[src/rtl/pd_rx_buffer.sv]
// rtl/pd_rx_buffer.sv - photodetector receive ejection FIFO with credit return and overflow drop flags
// Optional feature macro RX_DROP_CNT_EN: saturating 16-bit drop counter on drop_count.
package pd_rx_pkg;
    typedef struct packed {
        logic [7:0]  id;
        logic [23:0] payload;
    } packet_t;
endpackage

module pd_rx_buffer
    import pd_rx_pkg::*;
#(
    parameter int DEPTH        = 8,
    parameter int AFULL_MARGIN = 2
) (
    input  logic                       clk,
    input  logic                       rst,
    input  packet_t                    in_data,
    input  logic                       in_valid,
    output packet_t                    out_data,
    output logic                       out_valid,
    input  logic                       out_ready,
    output logic                       credit_out,
    output logic                       almost_full,
    output logic [$clog2(DEPTH+1)-1:0] count,
    output logic                       drop_pulse,
    output logic [15:0]                drop_count
);
    localparam int PW = $clog2(DEPTH);
    localparam int CW = $clog2(DEPTH + 1);
    localparam logic [CW-1:0] FULL_LVL  = CW'(DEPTH);
    localparam logic [CW-1:0] AFULL_LVL = CW'(DEPTH - AFULL_MARGIN);

    packet_t       mem_q [DEPTH];
    logic [PW-1:0] wr_ptr_q, wr_ptr_d;
    logic [PW-1:0] rd_ptr_q, rd_ptr_d;
    logic [CW-1:0] count_q, count_d;
    logic          credit_q, credit_d;
    logic          drop_pulse_q, drop_pulse_d;
    logic          push, pop, drop;

    assign out_valid   = (count_q != '0);
    assign out_data    = mem_q[rd_ptr_q];
    assign count       = count_q;
    assign almost_full = (count_q >= AFULL_LVL);
    assign credit_out  = credit_q;
    assign drop_pulse  = drop_pulse_q;

    // A pop frees a slot in the same cycle, so a full queue still accepts when draining.
    always_comb begin
        pop          = out_valid & out_ready;
        push         = in_valid & ((count_q < FULL_LVL) | pop);
        drop         = in_valid & ~push;
        wr_ptr_d     = wr_ptr_q;
        rd_ptr_d     = rd_ptr_q;
        count_d      = count_q;
        credit_d     = pop;
        drop_pulse_d = drop;
        if (push) begin
            wr_ptr_d = wr_ptr_q + PW'(1);
        end
        if (pop) begin
            rd_ptr_d = rd_ptr_q + PW'(1);
        end
        if (push && !pop) begin
            count_d = count_q + CW'(1);
        end else if (pop && !push) begin
            count_d = count_q - CW'(1);
        end
    end

    always_ff @(posedge clk or posedge rst) begin
        if (rst) begin
            wr_ptr_q     <= '0;
            rd_ptr_q     <= '0;
            count_q      <= '0;
            credit_q     <= 1'b0;
            drop_pulse_q <= 1'b0;
        end else begin
            wr_ptr_q     <= wr_ptr_d;
            rd_ptr_q     <= rd_ptr_d;
            count_q      <= count_d;
            credit_q     <= credit_d;
            drop_pulse_q <= drop_pulse_d;
        end
    end

    // Storage carries no reset; contents are only observed while count is non-zero.
    always_ff @(posedge clk) begin
        if (push) begin
            mem_q[wr_ptr_q] <= in_data;
        end
    end

`ifdef RX_DROP_CNT_EN
    logic [15:0] drop_count_q, drop_count_d;

    always_comb begin
        drop_count_d = drop_count_q;
        if (drop && (drop_count_q != 16'hFFFF)) begin
            drop_count_d = drop_count_q + 16'd1;
        end
    end

    always_ff @(posedge clk or posedge rst) begin
        if (rst) begin
            drop_count_q <= 16'h0000;
        end else begin
            drop_count_q <= drop_count_d;
        end
    end

    assign drop_count = drop_count_q;
`else
    assign drop_count = 16'h0000;
`endif

`ifndef SYNTHESIS
    a_count_bound: assert property (@(posedge clk) disable iff (rst) count_q <= FULL_LVL);
    a_stall_stable: assert property (@(posedge clk) disable iff (rst)
        (out_valid && !out_ready) |=> (out_data == $past(out_data)));
`endif
endmodule

[config.mk]
export PLATFORM = ihp-sg13g2
export DESIGN_NAME = pd_rx_buffer
export DESIGN_NICKNAME = d
export VERILOG_FILES = /design/src/rtl/pd_rx_buffer.sv
export SDC_FILE = /design/constraint.sdc
export NUM_CORES = 1
export LEC_CHECK = 0
export BUFFER_PORTS_ARGS = -buffer_cell sg13g2_buf_4
export CAP_MARGIN = 20
export CORE_ASPECT_RATIO = 0.75
export CORE_MARGIN = 18
export CORE_UTILIZATION = 45
export DETAILED_ROUTE_END_ITERATION = 10
export PLACE_DENSITY = 0.67
export SYNTH_ARGS = -nofsm -noshare
export SYNTH_HDL_FRONTEND = slang
export SYNTH_SLANG_ARGS = --single-unit
[constraint.sdc]
create_clock -name clk -period 1.18 [get_ports clk]
set_input_delay 0.118 -clock clk [delete_from_list [all_inputs] [get_ports clk]]
set_output_delay 0.118 -clock clk [all_outputs]
set_load 0.02 [all_outputs]
* After elaboration in Yosys (flattened, before gate mapping)
Memories as Yosys holds them, arrays and structs flattened.
Cells that the tools add are included.
** Storage, ports and cells
- Register bits after elaboration :: 12
- Memory bits (writable) :: 256
- Input bits :: 36
- Output and inout bits :: 56
- Logic and storage cells :: 27
- Memories :: 1
** Memory list
- mem_q :: words 8, bits a word 32, rd ports 1, clocked after Yosys merged registers in 0, write ports 1, line 34 : packet_t mem_q [DEPTH];
** Cells by class
- $add $sub $neg :: 4
- Magnitude comparators :: 2
- Muxes and demuxes :: 4
- Bitwise operators :: 5
- Reduce and logical (&&, ||, !) cells :: 6
** Operators with widths (number)
- 2-to-1 mux 4 bit :: 2
- adder 3 x 1 -> 3 bit (second input constant) :: 2
- adder 4 x 1 -> 4 bit (second input constant) :: 1
- greater-or-equal comparator 4 x 3 -> 1 bit (second input constant) :: 1
- less-than comparator 4 bit (second input constant) :: 1
- nonzero test 4 bit :: 1
- subtractor 4 x 1 -> 4 bit (second input constant) :: 1
- bitwise AND 1 bit :: 3
- logical AND 1 bit :: 2
- logical NOT 1 bit :: 2
- 2-to-1 mux 1 bit :: 2
- nonzero test 2 bit :: 1
- inverter 1 bit :: 1
- OR 1 bit :: 1

* Depth between registers and ports, before layout
- Depth in word-level cells :: 8
- Gate-level depth with buffers :: 7
- Mapped depth without buffers :: 4

* Worst setup path after synthesis
OpenSTA, ideal clock, no wires.
- Path type :: register to register
- Start point :: register count_q[3], in the netlist count[3]
- End point :: memory mem_q[4][10] in the netlist's numbering
- Library setup time :: 0.122 ns
- Arrival time :: 1.047 ns
- Required time :: 1.058 ns
- Path slack :: 0.011 ns
- Cell stages (with the launch flop) :: 7
- Path buffers :: 2
- Period minus slack after synthesis :: 1.169 ns
- Cell sequence :: dfrbpq_1 buf_4 inv_4 nor2_2 nor4_2 buf_8 mux2_1
** On the way
- Longest elaborated chain between the ends :: 6
- Elaborated cells between the ends (all ways) :: 7
- Classes of those cells :: order compare: 1; mux: 2; bitwise: 3; reduce/logical: 1
** Ends and longest elaborated chain
- start: declaration :: line 37 : logic [CW-1:0] count_q, count_d;
- start signal: assignment :: line 82 : count_q <= count_d;
- branches (longest 2 deep; another with less-than comparator 4 bit)
- OR 1 bit (*) :: line 52 : push = in_valid & ((count_q < FULL_LVL) | pop);
- bitwise AND 1 bit (*) :: line 52
- 2-to-1 mux 1 bit (*) :: line 90 : if (push) begin
- 2-to-1 mux 1 bit (not written as such) (*) :: line 91 : mem_q[wr_ptr_q] <= in_data;
- end: declaration :: line 34
Every way passes the cells marked *.

==> key figures <==
STA
  – Clock tree skew after final layout: 0.00751 ns
  – Highest Clock Rate: approximately 750 MHz
  – Number of failing setup endpoints in the final timing report: 32
  – Relative max-transition margin: between 90% and 100%
  – Final-report hold violation count: 0
  – Ratio of final minimum period to clock period: 113%
  – Transition time of the tightest slew-check pin: approximately 0.21 ns
  – Fin worst setup slack: -0.148 ns
  – Hold WS: ~0.036 ns
  – Pins over their fanout limit: 0
  – Final worst path period need: ~1.3 ns
  – Final-layout setup total negative slack: -3.70 ns
  – Max-slew violations: 0
  – Setup repair after global routing missed its margin: true

Placed design
  – Number of placed cells counting well taps: between 1000 and 1500
  – HPWL after detailed placement: ~26000 microns
  – Final weighted congestion in routability-driven placement: just under 0.5
  – IO Port Bufs: 75

Finish
  – Area overhead of the layout relative to synthesis: 25.0%
  – Most frequent standard cell in the layout excluding fill and tap cells: mux2_1
  – Fraction of layout instances using a drive strength above 1: 18.6%
  – Final net count: between 1000 and 1500
  – Number of fill cells: 2404
  – Most used cells in the layout excluding fill and tap cells: mux2_1, dfrbpq_1, tiehi, buf_4, mux4_1
  – Number of cells in the finished layout apart from fillers: between 1000 and 1500
  – Antenna Diode Count: 0

Clock tree
  – Number of H-tree branching levels: 3
  – TritonCTS buffer count: 43
  – Clock Pin Slew Worst Setup and Hold Paths: 0.03 ns
  – Clock tree from TritonCTS: done
  – Root Buffer Master: buf_8
  – CTS sink cnt: roughly 270
  – Clock buffer depth: 3
  – Skew-Pair Late Insertion Delay: 0.31 ns

Drt
  – Average wire per standard cell: just over 30 microns
  – Number of remaining DRC errors: 0
  – Drt initial violations: around 230
  – Detailed-router iteration count before antenna repair: 4
  – Via count: 6634
  – Total Metal4 wirelength after detailed routing: about 72 microns
  – Detail Route Antenna Nets: 0
  – Routed wire length on Metal3: 17600 microns
  – Routed vias/inst: 5.62
  – Wl on Metal2: 18400 microns
  – DRT Wirelength: approximately 36000 microns

Synthesis
  – Simple-gate share of the synthesized area: 2.05%
  – Number of warnings issued by yosys: 1
  – Dominant combinational cell family by area after synthesis: multiplexers
  – Synthesized-area fraction occupied by xor and xnor cells: less than 1%
  – Gate count after technology mapping: 788
  – Portion of netlist area occupied by mux cells: approximately a third
  – Post-Syn Area per Cell: roughly 29 sq um
  – Top cell type's share of synthesized area: just under 60%
  – Post-synthesis instance area: 22700 sq um
  – Compound-gate portion of the synthesized area: less than 1%
  – Largest area contributor in the netlist: dfrbpq_1
  – Synth top area cells: dfrbpq_1, mux2_1, mux4_1
  – Post-synthesis sequential element count: between 200 and 300
  – Share of the yosys chip area belonging to registers: slightly below 60%
  – Count of distinct cell types in the synthesized netlist: 34

Min path
  – Type of the tightest min-delay check: in -> reg
  – Beginning of the worst hold path: in_data[24]

Critical path
  – Required time at the worst-slack endpoint: ~1.1 ns
  – First element of the critical path: rd_ptr_q[0]
  – Cell with the biggest individual delay on the critical path: mux4_1
  – Critical path endpoint category: output port
  – Reg2reg start: wr_ptr_q[2]
  – Cell-by-cell trace of the critical path: buf_8 > buf_8 > mux4_1 > mux2_1 > buf_4
  – CP peak stage delay: ~0.24 ns
  – Cell with the most instances on the worst path: buf_8
  – Worst setup SP type: flip-flop
  – Kind of critical path: reg -> out
  – WP data arrival: 1.21 ns
  – CP Max Fanout: 7

Floorplanning
  – Top Ports: 92
  – Std cell rows: 51
  – Initial standard-cell utilization of the core: 45.5%
  – Die area: ~68000 sq um
  – Vertical die dimension: ~230 microns
  – Core region area: roughly 50000 sq um
  – Tap cells: 0
  – DIE WIDTH: roughly 300 microns

Global routing
  – Antenna violations before repair: 0
  – Global-route wire length before repair: roughly 56000 microns
  – Overall Global Routing Usage: approximately 7.0%
  – Via count of the first global-routing pass: approximately 7700
  – Overflow left after global routing: 0
  – Largest net degree at the start of global routing: 9

Job
  – Count of maximum capacitance violations: 0

Status
  – Outcome: finished, violations left
  – Violated checks: negative setup slack

Power and ir drop
  – Standby leakage power: about 1600 nW
  – Power density relative to cell area: 1430 nW/um^2
  – Largest vdd supply drop: around 8600 uV
[synth_stat cells (all sizes together)]
cell    count
a21o        2
a21oi       4
and2        4
and3        1
buf       103
dfrbpq    268
inv         3
mux2      288
mux4       64
nand2       3
nand2b      5
nand3       7
nand3b      2
nand4       2
nor2        5
nor2b       1
nor3        3
nor4        5
o21ai       7
or2         1
or3         1
or4         1
tiehi       1
tielo       1
xnor2       5
xor2        1
[final timing paths]
| path | endpoint | slack (ns) | cells past startpoint |
|---|---|---|---|
| worst max-delay path | out_data[3] | -0.15 | 5 |
| worst max register to register | mem_q[1][10] | 0.04 | 5 |
| min in group asynchronous | drop_pulse | 0.12 | 2 |
| max in group asynchronous | wr_ptr_q[2] | 0.86 | 3 |
| worst min register to register | mem_q[6][27] | 0.31 | 1 |
| worst min-delay path | mem_q[7][24] | 0.04 | 2 |
[area by class of cell]
class | instances | area, sq um | share of cell area (%)
flip-flops and latches | 268 | 13100 | 46.3
multi-input cells | 412 | 8350 | 29.4
repair buffers | 175 | 2850 | 10.1
clock buffers | 49 | 2030 | 7.14
tie cells | 272 | 1970 | 6.96
inverters | 3 | 21.8 | 0.0767
clock inverters | 1 | 10.9 | 0.0384
[through the flow]
stage          power, mW  utilization, %  area, sq um  setup WS, ns
2_1_floorplan       28.1               -        24700        0.0108
3_3_place_gp        32.1            52.2        26000        0.0529
3_5_place_dp        32.3            52.2        26000        0.0419
4_1_cts             40.8            56.5        28200        -0.180
5_1_grt             42.2            56.9        28400        -0.232
6_report            40.5            56.9        28400        -0.148
[worst max-delay path, delay by kind of cell (launching register included)]
family,cells,cell delay [ns]
flops,1,0.21
buf+inv,3,0.32
mux,2,0.38
[registers in the layout, indices dropped and copies added (netlist names)]
register,count
credit_out,1
count,4
rd_ptr_q,3
mem_q,256
wr_ptr_q,3
drop_pulse,1
[power by group]
group	total, mW	internal, mW	switching, mW
Combinational	12.4	8.10	4.34
Clock	8.22	5.47	2.75
Sequential	19.9	18.3	1.59
[routing by layer]
metal,up-vias,track usage [%],share of wire [%]
Metal1,3655,-,-
Metal2,2966,15.7,51
Metal4,0,0,0.20
Metal5,-,0,0
Metal3,13,12.4,49
[logic make-up after synthesis]
| family | Yosys count |
|---|---|
| muxes | 352 |
| DFF | 268 |
| buffers and inverters | 106 |
| and+or+nand+nor | 41 |
| AOI/OAI and AO/OA | 13 |
| xor gates and xnor gates | 6 |
| other | 2 |
[timing repair]
item                                    4_1_cts  5_1_grt
hold buffers                                  0        5
resized for setup                            19       10
endpoints found under the hold margin         0        6
setup buffers                                 1        5
pin swaps                                     1        5
endpoints found under the setup margin       33      101
cloned                                        0        0
(Power assumes the default switching activity.)
